This design was run with a modified .lib file in place of the original IHP SG13G2 PDK's. Gate delays, capacitances and power were changed (see the excerpt below), so these are not the results of the original IHP SG13G2. The PDK's .lef, .gds and wire RC files are unchanged.

### src/rtl/booth_seq_approx.sv
// Sequential radix-4 Booth multiplier, one digit per cycle.
// Optional approximate mode drops the lowest Booth digits.
module booth_seq_approx #(
    parameter int WIDTH         = 32,
    parameter int APPROX_DIGITS = 4
) (
    input  logic                 clk,
    input  logic                 rst,
    input  logic                 in_valid,
    output logic                 in_ready,
    input  logic [WIDTH-1:0]     x,
    input  logic [WIDTH-1:0]     y,
    input  logic                 signed_mode,
    input  logic                 approx_en,
    output logic                 out_valid,
    input  logic                 out_ready,
    output logic [2*WIDTH-1:0]   p
);

    localparam int D  = WIDTH / 2 + 1;
    localparam int PW = 2 * WIDTH;
    localparam int YW = WIDTH + 3;
    localparam int CW = $clog2(D + 1);

    typedef enum logic [1:0] {
        IDLE,
        BUSY,
        DONE
    } state_t;

    state_t          state;
    logic [PW-1:0]   acc;
    logic [PW-1:0]   mcand;
    logic [YW-1:0]   ybits;
    logic [CW-1:0]   cnt;
    logic [CW-1:0]   skip;
    logic [PW-1:0]   term;
    logic [PW-1:0]   acc_next;

    assign in_ready  = (state == IDLE);
    assign out_valid = (state == DONE);

    // Recode the current Booth digit from the low three multiplier bits
    // and form the partial product; dropped digits contribute nothing.
    always_comb begin
        term = '0;
        unique case (ybits[2:0])
            3'b001, 3'b010: term = mcand;
            3'b011:         term = mcand << 1;
            3'b100:         term = -(mcand << 1);
            3'b101, 3'b110: term = -mcand;
            default:        term = '0;
        endcase
        if (skip != '0) begin
            term = '0;
        end
        acc_next = acc + term;
    end

    // Control FSM plus datapath: capture, D accumulate steps, hold result.
    always_ff @(posedge clk) begin
        if (rst) begin
            state <= IDLE;
            acc   <= '0;
            p     <= '0;
            mcand <= '0;
            ybits <= '0;
            cnt   <= '0;
            skip  <= '0;
        end else begin
            case (state)
                IDLE: begin
                    if (in_valid) begin
                        mcand <= {{WIDTH{signed_mode & x[WIDTH-1]}}, x};
                        ybits <= {{2{signed_mode & y[WIDTH-1]}}, y, 1'b0};
                        acc   <= '0;
                        cnt   <= '0;
                        skip  <= approx_en ? CW'(APPROX_DIGITS) : '0;
                        state <= BUSY;
                    end
                end
                BUSY: begin
                    acc   <= acc_next;
                    mcand <= mcand << 2;
                    ybits <= ybits >> 2;
                    cnt   <= cnt + CW'(1);
                    if (skip != '0) begin
                        skip <= skip - CW'(1);
                    end
                    if (cnt == CW'(D - 1)) begin
                        p     <= acc_next;
                        state <= DONE;
                    end
                end
                DONE: begin
                    if (out_ready) begin
                        state <= IDLE;
                    end
                end
                default: state <= IDLE;
            endcase
        end
    end

endmodule

### config.mk
export PLATFORM = ihp-sg13g2
export DESIGN_NAME = booth_seq_approx
export DESIGN_NICKNAME = d
export VERILOG_FILES = /design/src/rtl/booth_seq_approx.sv
export SDC_FILE = /design/constraint.sdc
export NUM_CORES = 1
export LEC_CHECK = 0
export BUFFER_PORTS_ARGS = -buffer_cell sg13g2_buf_2
export CORE_MARGIN = 24
export CORE_UTILIZATION = 42
export CTS_CLUSTER_SIZE = 8
export DETAILED_ROUTE_END_ITERATION = 6
export LIB_FILES = /design/modified/sg13g2_stdcell_typ_1p20V_25C.lib
export MAX_ROUTING_LAYER = Metal4
export PLACE_DENSITY = 0.56
export REMOVE_ABC_BUFFERS = 1
export SLEW_MARGIN = 15
export SYNTH_ARGS = -nofsm -noshare
export SYNTH_HDL_FRONTEND = slang
export SYNTH_SLANG_ARGS = --single-unit
### constraint.sdc
create_clock -name clk -period 15.2 [get_ports clk]
set_clock_uncertainty 0.1 [all_clocks]
set_input_delay 2.28 -clock clk [delete_from_list [all_inputs] [get_ports clk]]
set_output_delay 2.28 -clock clk [all_outputs]
set_load 0.005 [all_outputs]
### ihp-sg13g2_excerpts/config.mk
# From ihp-sg13g2/config.mk (excerpt)
# A value set with ?= is a default, which the design's own settings replace.
export DONT_USE_CELLS += \
sg13g2_lgcp_1 \
sg13g2_sighold \
sg13g2_slgcp_1 \
sg13g2_dfrbp_2
export IO_PLACER_V ?= Metal2
export IO_PLACER_H ?= Metal3
export MIN_ROUTING_LAYER    ?= Metal2
export MAX_ROUTING_LAYER    ?= Metal5
### ihp-sg13g2_excerpts/tech.lef
# From ihp-sg13g2/lef/sg13g2_tech.lef (excerpt)
LAYER Metal2
  TYPE ROUTING ;
  DIRECTION VERTICAL ;
  PITCH 0.48 ;
  WIDTH 0.20 ;
END Metal2
LAYER Metal3
  TYPE ROUTING ;
  DIRECTION HORIZONTAL ;
  PITCH 0.42 ;
  WIDTH 0.20 ;
END Metal3
LAYER Metal4
  TYPE ROUTING ;
  DIRECTION VERTICAL ;
  PITCH 0.48 ;
  WIDTH 0.20 ;
END Metal4
LAYER Metal5
  TYPE ROUTING ;
  DIRECTION HORIZONTAL ;
  PITCH 0.42 ;
  WIDTH 0.20 ;
END Metal5
# From ihp-sg13g2/lef/sg13g2_stdcell.lef (excerpt)
SITE CoreSite
  CLASS CORE ;
  SIZE 0.48 BY 3.78 ;
END CoreSite
### ihp-sg13g2_excerpts/setRC.tcl
# From ihp-sg13g2/setRC.tcl (excerpt)
# kohm/um and pF/um, for estimates until the routed wires are extracted.
set_layer_rc -layer Metal2 -resistance 2.53519E-03 -capacitance 1.69121E-04
set_layer_rc -layer Metal3 -resistance 1.54329E-03 -capacitance 1.82832E-04
set_layer_rc -layer Metal4 -resistance 6.31424E-04 -capacitance 1.66454E-04
set_layer_rc -layer Metal5 -resistance 6.84051E-04 -capacitance 8.57431E-05
set_wire_rc -signal -resistance 2.07259E-03 -capacitance 1.73072E-04
set_wire_rc -clock -resistance 2.48603E-03 -capacitance 1.44812E-04
### ihp-sg13g2_excerpts/modified/cells.lib
/* modified .lib (not the original values) */
/* Excerpt of the modified library that the flow read. It holds, for a selection of cell families,
   the type with the most total area after synthesis of the first run. Some cells of the worst setup
   path after synthesis of the first run are included. Delay tables are given for some arcs of that
   path, cut to the rows and columns near its slews and loads. Of an arc's conditions, only those
   that set its delay on the path are kept. The other tables are samples, cut to their first index
   points. Everything else is left out. */
/* /design/modified/sg13g2_stdcell_typ_1p20V_25C.lib (modified) */
library (sg13g2_stdcell_typ_1p20V_25C) {
  delay_model : table_lookup;
  capacitive_load_unit (1,pf);
  leakage_power_unit : "1pW";
  time_unit : "1ns";
  voltage_unit : "1V";
  nom_voltage : 1.2;
  power_lut_template (POWER_7x7ds1) {
    variable_1 : input_transition_time;
    variable_2 : total_output_net_capacitance;
  }
  lu_table_template (TIMING_DELAY_7x7ds1) {
    variable_1 : input_net_transition;
    variable_2 : total_output_net_capacitance;
  }
  power_lut_template (passive_POWER_7x1ds1) {
    variable_1 : input_transition_time;
  }
  cell (sg13g2_a21oi_1) {
    area : 9.072;
    cell_leakage_power : 186.598;
    pin (Y) {
      direction : "output";
      function : "!((A1*A2)+B1)";
      internal_power () {
        related_pin : "B1";
        rise_power (POWER_7x7ds1) {
          index_1 ("0.0186, 0.0966");
          index_2 ("0.001, 0.0234");
          values ( \
            "0.00205045, 0.00245955", \
            "0.0019961, 0.00223201" \
          );
        }
      }
    }
    pin (A1) {
      direction : "input";
      capacitance : 0.00355643;
    }
    pin (A2) {
      direction : "input";
      capacitance : 0.0035984;
    }
    pin (B1) {
      direction : "input";
      capacitance : 0.00339638;
    }
  }
  cell (sg13g2_a221oi_1) {
    area : 14.5152;
    pin (Y) {
      direction : "output";
      function : "!((A1*A2)+(B1*B2)+C1)";
      timing () {
        related_pin : "B1";
        timing_sense : negative_unate;
        timing_type : combinational;
        when : "(A1 * !A2 * B2 * !C1)";
        cell_rise (TIMING_DELAY_7x7ds1) {
          index_1 ("0.0966, 0.174, 0.3294");
          index_2 ("0.001, 0.0234");
          values ( \
            "0.224673, 0.599748", \
            "0.260518, 0.647527", \
            "0.312686, 0.740195" \
          );
        }
      }
    }
    pin (A1) {
      direction : "input";
      capacitance : 0.00350053;
    }
    pin (A2) {
      direction : "input";
      capacitance : 0.00354291;
    }
    pin (B1) {
      direction : "input";
      capacitance : 0.00345095;
    }
    pin (B2) {
      direction : "input";
      capacitance : 0.0035643;
    }
    pin (C1) {
      direction : "input";
      capacitance : 0.00336996;
    }
  }
  cell (sg13g2_and2_1) {
    area : 9.072;
    cell_leakage_power : 344.025;
    pin (X) {
      direction : "output";
      function : "(A*B)";
      timing () {
        related_pin : "A";
        timing_sense : positive_unate;
        timing_type : combinational;
        cell_rise (TIMING_DELAY_7x7ds1) {
          index_1 ("0.0186, 0.0966");
          index_2 ("0.001, 0.0234");
          values ( \
            "0.0755791, 0.153993", \
            "0.112275, 0.191799" \
          );
        }
      }
    }
    pin (A) {
      direction : "input";
      capacitance : 0.00246628;
    }
    pin (B) {
      direction : "input";
      capacitance : 0.00246004;
    }
  }
  cell (sg13g2_buf_1) {
    area : 7.2576;
    cell_leakage_power : 183.126;
    pin (X) {
      direction : "output";
      function : "A";
      timing () {
        related_pin : "A";
        timing_sense : positive_unate;
        timing_type : combinational;
        cell_fall (TIMING_DELAY_7x7ds1) {
          index_1 ("0.0186, 0.0966");
          index_2 ("0.001, 0.0234, 0.039");
          values ( \
            "0.0595491, 0.121917, 0.161335", \
            "0.0965939, 0.160614, 0.200106" \
          );
        }
      }
    }
    pin (A) {
      direction : "input";
      capacitance : 0.00334982;
    }
  }
  cell (sg13g2_dfrbpq_1) {
    area : 48.9888;
    cell_leakage_power : 694.302;
    pin (Q) {
      direction : "output";
      function : "IQ";
      timing () {
        related_pin : "CLK";
        timing_sense : non_unate;
        timing_type : rising_edge;
        cell_fall (TIMING_DELAY_7x7ds1) {
          index_1 ("0.0186, 0.0966");
          index_2 ("0.001, 0.0234");
          values ( \
            "0.175885, 0.238395", \
            "0.218759, 0.281412" \
          );
        }
      }
    }
    pin (CLK) {
      direction : "input";
      capacitance : 0.00296356;
      internal_power () {
        rise_power (passive_POWER_7x1ds1) {
          index_1 ("0.0186, 0.0966, 0.174");
          values ( \
            "0.0086165, 0.00831519, 0.00833578" \
          );
        }
      }
    }
    pin (D) {
      direction : "input";
      capacitance : 0.00151899;
    }
    pin (RESET_B) {
      direction : "input";
      capacitance : 0.00544273;
    }
    ff (IQ,IQN) {
      clear : "RESET_B'";
      clocked_on : "CLK";
      next_state : "D";
    }
  }
  cell (sg13g2_inv_1) {
    area : 5.4432;
    cell_leakage_power : 82.5342;
    pin (Y) {
      direction : "output";
      function : "!(A)";
      timing () {
        related_pin : "A";
        timing_sense : negative_unate;
        timing_type : combinational;
        cell_rise (TIMING_DELAY_7x7ds1) {
          index_1 ("0.0186, 0.0966");
          index_2 ("0.001, 0.0234");
          values ( \
            "0.0257059, 0.106121", \
            "0.0497917, 0.159224" \
          );
        }
      }
    }
    pin (A) {
      direction : "input";
      capacitance : 0.00346961;
    }
  }
  cell (sg13g2_mux2_1) {
    area : 18.144;
    cell_leakage_power : 625.701;
    pin (X) {
      direction : "output";
      function : "(!S*A0)+(S*A1)";
      timing () {
        related_pin : "S";
        timing_sense : negative_unate;
        timing_type : combinational;
        when : "(A0 * !A1)";
        cell_rise (TIMING_DELAY_7x7ds1) {
          index_1 ("0.0186, 0.0966, 0.174");
          index_2 ("0.001, 0.0234, 0.039");
          values ( \
            "0.138674, 0.221765, 0.274184", \
            "0.178636, 0.261851, 0.314287", \
            "0.203488, 0.286672, 0.339013" \
          );
        }
      }
    }
    pin (A0) {
      direction : "input";
      capacitance : 0.00344788;
    }
    pin (A1) {
      direction : "input";
      capacitance : 0.00357692;
    }
    pin (S) {
      direction : "input";
      capacitance : 0.00626238;
    }
  }
  cell (sg13g2_nand2_1) {
    area : 7.2576;
    cell_leakage_power : 156.804;
    pin (Y) {
      direction : "output";
      function : "!(A*B)";
      timing () {
        related_pin : "B";
        timing_sense : negative_unate;
        timing_type : combinational;
        cell_fall (TIMING_DELAY_7x7ds1) {
          index_1 ("0.0186, 0.0966");
          index_2 ("0.001, 0.0234");
          values ( \
            "0.0550456, 0.201235", \
            "0.0937202, 0.259144" \
          );
        }
      }
    }
    pin (A) {
      direction : "input";
      capacitance : 0.00288593;
    }
    pin (B) {
      direction : "input";
      capacitance : 0.00297812;
    }
  }
  cell (sg13g2_nor2_1) {
    area : 7.2576;
    cell_leakage_power : 108.63;
    pin (Y) {
      direction : "output";
      function : "!(A+B)";
      internal_power () {
        related_pin : "B";
        rise_power (POWER_7x7ds1) {
          index_1 ("0.0186, 0.0966");
          index_2 ("0.001, 0.0234, 0.039");
          values ( \
            "0.00126675, 0.00150368, 0.0015051", \
            "0.00121944, 0.00136004, 0.00138018" \
          );
        }
      }
    }
    pin (A) {
      direction : "input";
      capacitance : 0.00398329;
    }
    pin (B) {
      direction : "input";
      capacitance : 0.00382397;
    }
  }
  cell (sg13g2_nor4_1) {
    area : 10.8864;
    pin (Y) {
      direction : "output";
      function : "!(A+B+C+D)";
      timing () {
        related_pin : "A";
        timing_sense : negative_unate;
        timing_type : combinational;
        cell_fall (TIMING_DELAY_7x7ds1) {
          index_1 ("0.3294, 0.6408");
          index_2 ("0.001, 0.0234");
          values ( \
            "0.11979, 0.236609", \
            "0.162121, 0.32484" \
          );
        }
      }
    }
    pin (A) {
      direction : "input";
      capacitance : 0.00391264;
    }
    pin (B) {
      direction : "input";
      capacitance : 0.00393393;
    }
    pin (C) {
      direction : "input";
      capacitance : 0.00389375;
    }
    pin (D) {
      direction : "input";
      capacitance : 0.00371069;
    }
  }
  cell (sg13g2_o21ai_1) {
    area : 9.072;
    cell_leakage_power : 259.612;
    pin (Y) {
      direction : "output";
      function : "!((A1+A2)*B1)";
      timing () {
        related_pin : "A2";
        timing_sense : negative_unate;
        timing_type : combinational;
        cell_fall (TIMING_DELAY_7x7ds1) {
          index_1 ("0.0186, 0.0966");
          index_2 ("0.001, 0.0234");
          values ( \
            "0.0503327, 0.171101", \
            "0.080084, 0.215988" \
          );
        }
      }
    }
    pin (A1) {
      direction : "input";
      capacitance : 0.00472017;
    }
    pin (A2) {
      direction : "input";
      capacitance : 0.00467684;
    }
    pin (B1) {
      direction : "input";
      capacitance : 0.00449348;
    }
  }
  cell (sg13g2_or3_1) {
    area : 12.7008;
    pin (X) {
      direction : "output";
      function : "(A+B+C)";
      timing () {
        related_pin : "B";
        timing_sense : positive_unate;
        timing_type : combinational;
        cell_fall (TIMING_DELAY_7x7ds1) {
          index_1 ("0.0186, 0.0966");
          index_2 ("0.001, 0.0234");
          values ( \
            "0.190879, 0.30261", \
            "0.232845, 0.344975" \
          );
        }
      }
    }
    pin (A) {
      direction : "input";
      capacitance : 0.00280177;
    }
    pin (B) {
      direction : "input";
      capacitance : 0.00272984;
    }
    pin (C) {
      direction : "input";
      capacitance : 0.00259533;
    }
  }
  cell (sg13g2_or4_1) {
    area : 14.5152;
    cell_leakage_power : 153.895;
    pin (X) {
      direction : "output";
      function : "(A+B+C+D)";
    }
    pin (A) {
      direction : "input";
      capacitance : 0.00279488;
    }
    pin (B) {
      direction : "input";
      capacitance : 0.00269692;
    }
    pin (C) {
      direction : "input";
      capacitance : 0.00266154;
    }
    pin (D) {
      direction : "input";
      capacitance : 0.00257287;
    }
  }
  cell (sg13g2_tiehi) {
    area : 7.2576;
    cell_leakage_power : 91.7444;
    pin (L_HI) {
      direction : "output";
      function : "1";
    }
  }
  cell (sg13g2_xnor2_1) {
    area : 14.5152;
    cell_leakage_power : 274.621;
    pin (Y) {
      direction : "output";
      function : "!(A^B)";
    }
    pin (A) {
      direction : "input";
      capacitance : 0.00685858;
    }
    pin (B) {
      direction : "input";
      capacitance : 0.00620774;
    }
  }
  cell (sg13g2_xor2_1) {
    area : 14.5152;
    pin (X) {
      direction : "output";
      function : "(A^B)";
      timing () {
        related_pin : "B";
        timing_sense : positive_unate;
        timing_type : combinational;
        when : "!A";
        cell_rise (TIMING_DELAY_7x7ds1) {
          index_1 ("0.174, 0.3294, 0.6408");
          index_2 ("0.001, 0.0234");
          values ( \
            "0.128743, 0.260786", \
            "0.160493, 0.292861", \
            "0.205163, 0.340148" \
          );
        }
      }
    }
    pin (A) {
      direction : "input";
      capacitance : 0.00700923;
    }
    pin (B) {
      direction : "input";
      capacitance : 0.00626544;
    }
  }
}
The following results are with the modified .lib, not the original.
# After elaboration in Yosys (flattened, before gate mapping)
# Cells that the tools add are included.
[word_totals]
wordCells = 54
ff_bits = 239
in_bits = 70
[classes]
n_reduce_logical = 9
muxes = 18
bitwise_logic = 2
n_eq_ne = 13
add_sub_neg = 5
[op_table]
columns = ["operator", "n"]
rows = [
  ["case mux 64 bit (2 select lines)", 2],
  ["case mux 64 bit (4 select lines)", 1],
  ["two-way mux 64 bit", 3],
  ["negator 64 bit", 2],
  ["case mux 35 bit (2 select lines)", 1],
  ["adder 64 bit", 1],
  ["two-way mux 35 bit", 1],
  ["case mux 5 bit (2 select lines)", 2],
  ["two-way mux 5 bit", 3],
  ["equality test 3 bit, second input constant", 3],
  ["equality test 3 x 2 -> 1 bit, second input constant", 2],
  ["two-way mux 2 bit", 3],
  ["inequality test 2 bit, second input constant", 3],
  ["case mux 2 bit (3 select lines)", 1],
  ["AND reduction 3 bit", 2],
  ["adder 5 x 1 -> 5 bit, second input constant", 1],
  ["equality test 5 bit, second input constant", 1],
  ["nonzero test 5 bit", 1],
  ["subtractor 5 x 1 -> 5 bit, second input constant", 1],
  ["AND reduction 2 bit", 2],
  ["OR reduction 2 bit", 2],
  ["equality test 3 x 1 -> 1 bit, second input constant", 1],
  ["two-way mux 3 bit", 1],
  ["bitwise AND 1 bit", 2],
  ["other kinds (5)", 5],
]

# Depth between registers and ports, before layout
# Gate-level depths: netlist of the first run.
[logic_depth]
depth_word = 6
ltp_mapped = 33
depth_no_buf = 22

# Worst setup path before layout of the first run
# Ideal clock, no wire load.
[synth_path]
path_type = "reg-to-reg"
from = "reg mcand[0]"
to = "reg acc[62]"
setup_ns = 0.144
setup_slack_ns = 8.424
path_buffers = 7
arrival_ns = 6.532
required_ns = 14.956
stages_incl_launch_ff = 30
path_cell_list = "dfrbpq_1 buf_8 or4_1 buf_4 buf_2 or4_1 buf_1 mux2_1 nand2_1 a221oi_1 xor2_1 nand4_1 a221oi_1 nand2b_2 a221oi_1 a21o_2 nand2_2 a221oi_1 a221oi_1 nor4_1 or4_1 buf_2 a221oi_1 buf_2 o21ai_1 a221oi_1 buf_2 or3_1 a21oi_1 or3_1"
[synth_between]
elab_chain_cells = 5
elab_cells_between_ends = 6
cone_classes = "3 x add/sub; 3 x mux"
[synth_rtl]
columns = ["element", "line_no", "text"]
rows = [
  ["start, declared", "33", "logic [PW-1:0] mcand;"],
  ["start signal, assigned", "74", "mcand <= {{WIDTH{signed_mode & x[WIDTH-1]}}, x};"],
  ["start signal, assigned", "84", "mcand <= mcand << 2;"],
  ["negator 64 bit, on equally long branches", "51, 50", ""],
  ["case mux 64 bit (4 select lines) *", "47", "unique case (ybits[2:0])"],
  ["two-way mux 64 bit *", "54", "if (skip != '0) begin"],
  ["adder 64 bit *", "57", "acc_next = acc + term;"],
  ["case mux 64 bit (2 select lines) *", "71", "case (state)"],
  ["end signal, assigned", "83", "acc <= acc_next;"],
  ["end, declared", "32", "logic [PW-1:0] acc;"],
]
# Mark *: on every way between the ends. The rest lies on a longest branch, timed or not.
# A chain may end at the register's enable or synchronous reset.

# Worst setup path after layout of the first run
# Same ends and word-level chain as after synthesis.

# The excerpt's cells in the synthesized netlist of the first run
[synth_cell_usage]
columns = ["lib_cell", "n", "area_um2"]
rows = [
  ["dfrbpq_1", 238, 11659.3],
  ["a21oi_1", 406, 3683.2],
  ["nor2_1", 388, 2815.9],
  ["buf_1", 367, 2663.5],
  ["nand2_1", 353, 2561.9],
  ["o21ai_1", 209, 1896.0],
  ["xnor2_1", 110, 1596.7],
  ["a221oi_1", 107, 1553.1],
  ["nor4_1", 57, 620.5],
  ["inv_1", 101, 549.8],
  ["and2_1", 59, 535.2],
  ["xor2_1", 36, 522.5],
  ["or4_1", 31, 450.0],
  ["mux2_1", 24, 435.5],
  ["or3_1", 27, 342.9],
  ["tiehi", 1, 7.3],
  ["other types (22)", 719, 7595.9],
  ["all cells", 3233, 39489.4],
]

# Cell delays on the worst setup path before layout of the first run
# Ideal clock, no wire load.
[synth_path_start]
path_type = "reg-to-reg"
launch_clk_at_ns = 0.0000
[synth_path_arcs]
columns = ["lib_cell", "pins", "edge_in_out", "in_slew_ns", "output_load_pF", "cell_delay_ns", "t_out_ns"]
rows = [
  ["dfrbpq_1", "CLK to Q", "rise to fall", 0.0000, 0.0125, 0.1976, 0.1976],
  ["buf_8", "A to X", "fall to fall", 0.0540, 0.0266, 0.1006, 0.2982],
  ["or4_1", "A to X", "fall to fall", 0.0301, 0.0052, 0.3080, 0.6062],
  ["buf_4", "A to X", "fall to fall", 0.0734, 0.0335, 0.1260, 0.7322],
  ["buf_2", "A to X", "fall to fall", 0.0469, 0.0396, 0.1430, 0.8752],
  ["or4_1", "A to X", "fall to fall", 0.0813, 0.0033, 0.3223, 1.1975],
  ["buf_1", "A to X", "fall to fall", 0.0644, 0.0195, 0.1336, 1.3310],
  ["mux2_1", "S to X", "fall to rise", 0.0779, 0.0031, 0.1768, 1.5079],
  ["nand2_1", "B to Y", "rise to fall", 0.0408, 0.0035, 0.0829, 1.5907],
  ["a221oi_1", "B2 to Y", "fall to rise", 0.0902, 0.0128, 0.4413, 2.0320],
  ["xor2_1", "B to X", "rise to rise", 0.4201, 0.0125, 0.2416, 2.2737],
  ["nand4_1", "B to Y", "rise to fall", 0.1652, 0.0033, 0.2092, 2.4828],
  ["[6 not listed]", "-", "-", "-", "-", "-", "-"],
  ["a221oi_1", "A2 to Y", "fall to rise", 0.1719, 0.0117, 0.4904, 4.3828],
  ["nor4_1", "A to Y", "rise to fall", 0.4006, 0.0066, 0.1613, 4.5442],
  ["or4_1", "B to X", "fall to fall", 0.1136, 0.0038, 0.3325, 4.8767],
  ["buf_2", "A to X", "fall to fall", 0.0683, 0.0139, 0.1150, 4.9916],
  ["a221oi_1", "B2 to Y", "fall to rise", 0.0405, 0.0039, 0.2608, 5.2524],
  ["buf_2", "A to X", "rise to rise", 0.2203, 0.0273, 0.1929, 5.4452],
  ["o21ai_1", "A2 to Y", "rise to fall", 0.0809, 0.0070, 0.1097, 5.5550],
  ["a221oi_1", "B1 to Y", "fall to rise", 0.1415, 0.0039, 0.2956, 5.8506],
  ["buf_2", "A to X", "rise to rise", 0.2256, 0.0220, 0.1847, 6.0352],
  ["or3_1", "A to X", "rise to rise", 0.0705, 0.0036, 0.1487, 6.1840],
  ["a21oi_1", "A2 to Y", "rise to fall", 0.0477, 0.0027, 0.1138, 6.2978],
  ["or3_1", "B to X", "fall to fall", 0.0938, 0.0015, 0.2340, 6.5317],
]
[synth_capture]
arrival_ns = 6.5317
required_ns = 14.9555
setup_slack_ns = 8.4238

The following results are with the modified .lib, not the original.
==> results by group, run 1 <==
Yosys
  – Warnings, synthesis: 1
  – Synthesized area: 0.0395 mm^2
  – Post-Syn Area per Cell: 12.2 um^2
  – Sequential element share of the synthesized area: 0.295
  – Synth Register Bits: 238
  – Cells after Synth: 3233
  – Post-synthesis cell type count: 38

Worst setup path
  – Crit path from: mcand[0]$_SDFFE_PP0P_
  – Startpoint class of the critical path: flip-flop
  – Critical path class: reg2reg
  – Worst-path fanout max: 8
  – Worst r2r src: mcand[0]$_SDFFE_PP0P_
  – CP Capture Type: flip-flop
  – Critical Path AT: 9.96 ns
  – Worst EP required: 15.31 ns

Worst hold path
  – Hold Path Origin: p[55]$_SDFFE_PP0P_
  – Hold crit path type: reg2reg

Detailed routing
  – First drt pass iteration count: 6
  – DR vias/cell: 6.52
  – Metal3 WL: 47100 um
  – WL Metal2: 48200 um
  – Wirelength, routed: 99200 um
  – WL/cell: 27.9 um
  – Iteration-0 DRC Markers: 1441
  – Via count: 23200
  – Metal4 wire length: 3870 um
  – Drt drc: 0
  – Remaining antenna violation count: 0

Finish
  – Final instance area: 0.0435 mm^2
  – Area Growth Syn to Fin: 10.0%
  – Number of diodes: 0
  – Ratio of cells with drive above 1 in the final layout: 0.0548
  – Non-filler instance count after layout: 3558
  – Final #Nets: 3627

STA
  – Final setup viols: 0
  – Part of the cycle the worst path needs: 0.648
  – WHS: 0.265 ns
  – Final Hold Vio Count: 0
  – Final Max Slew Viols: 0
  – Max-slew headroom: 0.576
  – Fin Setup TNS: 0 ns
  – RSZ-0062 raised after global routing: false
  – Fin crit period: 9.85 ns
  – Slew at the pin closest to its max-slew limit: 1.06 ns
  – Max-fanout violation count: 0
  – Max Fclk: 102 MHz

Floorplan
  – Rows: 80
  – Die Ht: 355 um
  – Total die area: 0.126 mm^2
  – Die span in x: 355 um
  – Initial Util: 0.426
  – # Taps: 0
  – Top Ports: 136
  – CORE AREA: 0.0926 mm^2

Place
  – Placed Area: 0.0416 mm^2
  – Dpl cells: 3516
  – IO buf count: 135
  – Gpl congestion: 0.624
  – Hpwl dp: 79700 um

GRT
  – Global-route wire length before repair: 153000 um
  – Pin count of the biggest net entering global routing: 9
  – GRT Overall Usage: 0.138
  – Metal2 GRT Util: 0.230
  – GRT overflow: 0
  – GRT Metal4 Usage: 0.00230
  – Most Crowded Layer GR: Metal2
  – Antenna violations before repair: 0
  – Vias in the first global route: 23000
  – Metal3 usage: 0.173

Clock tree
  – Clk root buf: buf_16
  – CTS Buf Count: 39
  – Clk pin slew, worst setup/hold paths: 0.03 ns
  – Worst-Skew Late Latency: 0.36 ns
  – Longest Clk Path Bufs: 3
  – Post-CTS Setup Inserts: 0
  – CTS tree: done
  – Hold_buf cts: 0
  – Resize count post-CTS: 0
  – H-tree levels: 3
  – Clock sink count: 238

Power
  – Design Power: 1.58 mW
  – Lkg Pwr: 5060 nW
  – Power per Cell Area: 36.4 mW/mm^2
  – Maximum VDD drop: 3020 uV

Status
  – Status: completed

Job
  – Max cap viols: 0
[per-layer routing]
| metal | share of wire | vias up |
|---|---|---|
| Metal1 | - | 11800 |
| Metal2 | 0.49 | 10700 |
| Metal3 | 0.48 | 708 |
| Metal4 | 0.039 | 0 |
| Metal5 | 0 | - |
[synthesized netlist by cell type]
cell	n	area (um^2)
nand2_1	353	2560
buf_4	12	174
or4_1	31	450
nor2_1	388	2820
a22oi_1	122	1320
and3_1	21	267
or2_1	35	318
a221oi_1	107	1550
a21o_1	74	940
buf_1	367	2660
nor3_2	2	32.7
xor2_1	36	523
and2_1	59	535
xnor2_1	110	1600
nor2b_1	44	399
or3_1	27	343
nand2_2	3	32.7
nor4_1	57	621
mux2_1	24	435
dfrbpq_1	238	11700
inv_1	101	550
nor4_2	5	109
nand3_1	90	816
buf_2	38	345
nand3b_1	27	343
a21oi_2	4	58.1
nand2b_1	47	426
buf_8	3	70.8
mux4_1	1	38.1
and4_1	16	232
nand4_1	38	414
tiehi	1	7.26
a21oi_1	406	3680
a21o_2	1	14.5
nor3_1	133	1210
o21ai_1	209	1900
nand2b_2	1	14.5
nor2_2	2	21.8
[cell type report]
cell class / instances / area [um^2]
sequential: 238 / 11700
clock buffer: 41 / 1860
inverter: 101 / 550
multi-input combinational: 2473 / 24000
timing repair buffer: 466 / 3630
fill: 5867 / 49200
tie: 238 / 1730
clock inverter: 1 / 7.26
[power breakdown]
group          internal [mW]  total [mW]  switching (mW)
combinational         0.0732       0.288           0.215
clock                  0.349       0.596           0.242
sequential             0.680       0.697          0.0165
total                   1.10        1.58           0.473
[per-stage QoR]
| stage | worst slack, ns | util |
|---|---|---|
| finish | 5.35 | 0.469 |
| detailed placement | 5.30 | 0.449 |
| global route | 4.38 | 0.469 |
| CTS | 5.23 | 0.469 |
| floorplan | 2.21 | - |
| global placement | 5.43 | 0.449 |
[logic make-up (layout without fill, tap and decap cells)]
group                     after synthesis  in the layout  share of synthesized area
muxes                                  25             25                     0.0120
DFF                                   238            238                      0.295
and+or+nand+nor                      1379           1379                      0.303
AOI/OAI and AO/OA                     923            923                      0.240
buffers and inverters                 521            609                     0.0963
other                                   1            238                   0.000184
xor gates and xnor gates              146            146                     0.0537
[critical path: stages, from the launching register on]
cell and delay (ns):
dfrbpq_1 0.20, buf_1 0.19, or4_1 0.45, nor4_2 0.51, nand2_1 0.67, o21ai_1 0.31, a21oi_1 0.22, a221oi_1 0.83
xnor2_1 0.27, a21oi_1 0.23, a221oi_1 0.62, nand3_1 0.28, a21o_2 0.44, nand2_2 0.15, a221oi_1 0.23, a221oi_1 0.71
nor4_1 0.21, or4_1 0.44, a221oi_1 0.81, o21ai_1 0.27, a221oi_1 0.75, or3_1 0.39, a21oi_1 0.15, or3_1 0.26
[flip-flops by register name, indices dropped and copies added, names as in the netlist]
signal,count
acc,64
cnt,5
mcand,64
p,64
skip,5
state,2
ybits,34
[final timing paths]
check	end	slack, ns	depth (start not counted)
min reg2reg	p[55]$_SDFFE_PP0P_	0.26	2
min	p[55]$_SDFFE_PP0P_	0.26	2
max reg2reg	acc[62]$_SDFFE_PP0P_	5.35	23
max	acc[62]$_SDFFE_PP0P_	5.35	23
[layout by cell type (no fill, tap or decap), types with 36 or more instances in the layout]
| master | n |
|---|---|
| buf_2 | 135 |
| nor4_1 | 57 |
| nand2_1 | 353 |
| nor3_1 | 133 |
| buf_1 | 331 |
| o21ai_1 | 209 |
| dfrbpq_1 | 238 |
| nor2b_1 | 44 |
| buf_16 | 41 |
| nand4_1 | 38 |
| a22oi_1 | 122 |
| nand3_1 | 90 |
| nor2_1 | 388 |
| nand2b_1 | 47 |
| tiehi | 238 |
| xor2_1 | 36 |
| a221oi_1 | 107 |
| a21o_1 | 74 |
| xnor2_1 | 110 |
| and2_1 | 59 |
| a21oi_1 | 406 |
| inv_1 | 101 |
(Power assumes the default switching activity.)
==> run 2, diff against run 1 <==
clock period = 10.2 ns   (was 15.2 ns; I/O delays follow)
The following results are with the modified .lib, not the original.
==> run 2 against run 1 <==
Fmax increased by 6.6%. Critical endpoint unchanged. Hold slack improved by 0.0014 ns. Critical path type unchanged. Worst setup slack got worse by 4.4 ns.
==> results by group, run 2 (synthesized netlist as in run 1, its figures left out) <==
STA
  – Max Fclk: 108 MHz
  – Max-slew headroom: 0.620
  – WHS: 0.266 ns
  – Slew at the pin closest to its max-slew limit: 0.952 ns
  – Max-fanout violation count: 0
  – Fin crit period: 9.24 ns
  – Part of the cycle the worst path needs: 0.906
  – Final worst slack: 0.958 ns
  – Final setup viols: 0
  – Final Max Slew Viols: 0
  – RSZ-0062 raised after global routing: false
  – Fin Setup TNS: 0 ns
  – Final Hold Vio Count: 0

Worst setup path
  – Worst path cell trace: buf_1 -> nor4_1 -> nand3_1 -> o21ai_1 -> nand4_1 -> a221oi_1 -> xor2_1 -> nand4_1 -> a221oi_1 -> nand2b_2 -> a221oi_1 -> a21o_2 -> nand2_2 -> a221oi_1 -> a221oi_1 -> nor4_1 -> or4_1 -> a221oi_1 -> o21ai_1 -> a221oi_1 -> buf_1 -> or3_1 -> a21oi_1 -> or3_1
  – Worst EP required: 10.32 ns
  – Max incr delay on CP: 0.81 ns
  – Worst-path fanout max: 8
  – Crit path top cell by count: a221oi_1
  – Startpoint class of the critical path: flip-flop
  – CP Capture Type: flip-flop
  – Critical Path AT: 9.36 ns
  – Worst Path Buf+Inv: 2
  – Critical path class: reg2reg
  – Slowest CP cell: a221oi_1
  – Kind of cell adding the most delay to the critical path: compound AO/OA/AOI/OAI gates

Floorplan
  – CORE AREA: 0.0926 mm^2
  – Initial Util: 0.426
  – Die Ht: 355 um
  – Top Ports: 136
  – Rows: 80
  – Die span in x: 355 um
  – Total die area: 0.126 mm^2
  – # Taps: 0

Finish
  – Most frequent cells in the layout: a21oi_1 (406), nor2_1 (388), nand2_1 (353)
  – Final #Nets: 3644
  – Area Growth Syn to Fin: 10.4%
  – Final core occ: 0.471
  – Layout filler cell count: 5882
  – Largest registers: acc x64, mcand x64, p x64
  – FF/Latch Area: 0.0117 mm^2
  – Multi-input logic area: 0.0240 mm^2
  – Number of diodes: 0
  – Ratio of cells with drive above 1 in the final layout: 0.0551
  – Most common cell after layout, fill and taps aside: a21oi_1

Place
  – Gpl congestion: 0.648
  – IO buf count: 135
  – Pre-CTS setup slack: 0.656 ns
  – Hpwl dp: 79900 um

Status
  – Status: completed

Detailed routing
  – Drt drc: 0
  – Wirelength, routed: 99800 um
  – Iteration-0 DRC Markers: 1611
  – WL/cell: 27.9 um
  – DR vias/cell: 6.59
  – First drt pass iteration count: 5
  – Via count: 23600
  – Remaining antenna violation count: 0

Power
  – Power per Cell Area: 54.1 mW/mm^2
  – Lkg Pwr: 5050 nW
  – Maximum VDD drop: 1270 uV

GRT
  – Global-route wire length before repair: 155000 um
  – GRT overflow: 0
  – GRT Overall Usage: 0.139
  – Vias in the first global route: 23000
  – Pin count of the biggest net entering global routing: 9
  – Antenna violations before repair: 0

Clock tree
  – Clk pin slew, worst setup/hold paths: 0.03 ns
  – Resize count post-CTS: 0
  – Post-CTS Setup Inserts: 0
  – Clock sink count: 238
  – H-tree levels: 3
  – Hold_buf cts: 0
  – Worst-Skew Late Latency: 0.36 ns
  – Clk root buf: buf_16
  – CTS tree: done
  – CTS Buf Count: 39
  – Longest Clk Path Bufs: 3

Job
  – Max cap viols: 0

Worst hold path
  – Hold crit path type: reg2reg
-- run 2: cell types whose count changed in the layout (fill, tap and decap cells not counted), sizes merged --
| cell | previous run | this run |
|---|---|---|
| buf | 507 | 524 |
-- run 2: stage by stage --
stage / cell area (um^2) / power [mW] / std cells
final: 43600 / 2.36 / 3575
after global routing: 43600 / 2.46 / 3575
after CTS: 43600 / 2.36 / 3574
after detailed placement: 41700 / 1.47 / 3532
after global placement: 41700 / 1.46 / 3532
after floorplan: 38000 / 1.33 / 3050
-- run 2: path summary, 6_finish.rpt --
| path | slack, ns | from | to | depth (start not counted) |
|---|---|---|---|---|
| max reg2reg | 0.96 | mcand[8]$_SDFFE_PP0P_ | acc[62]$_SDFFE_PP0P_ | 24 |
| max | 0.96 | mcand[8]$_SDFFE_PP0P_ | acc[62]$_SDFFE_PP0P_ | 24 |
| min reg2reg | 0.27 | p[15]$_SDFFE_PP0P_ | p[15]$_SDFFE_PP0P_ | 2 |
| min | 0.27 | p[15]$_SDFFE_PP0P_ | p[15]$_SDFFE_PP0P_ | 2 |
-- run 2: power breakdown --
part | internal, mW | switching [mW] | total, mW
registers | 1.01 | 0.0254 | 1.04
clock network | 0.520 | 0.361 | 0.886
logic | 0.111 | 0.320 | 0.431
total | 1.64 | 0.707 | 2.36
-- run 2: cell type report --
class,count,area share
Tie cell,238,0.0396
Sequential cell,238,0.268
Clock inverter,1,0.000167
Clock buffer,41,0.0427
Inverter,101,0.0126
Multi-Input combinational cell,2473,0.551
Timing Repair Buffer,483,0.0861
-- run 2: layer usage --
layer   up-vias  wire length, um  GRT usage
Metal5        -                0          -
Metal3      754            46900      0.170
Metal4        0             4050    0.00123
Metal1    11800                -          -
Metal2    11000            48900      0.237
-- run 2: worst min-delay path, cell delays in order, from the launching register on --
cell      delay (ns)
dfrbpq_1        0.21
nor2_1          0.07
nor3_1          0.05
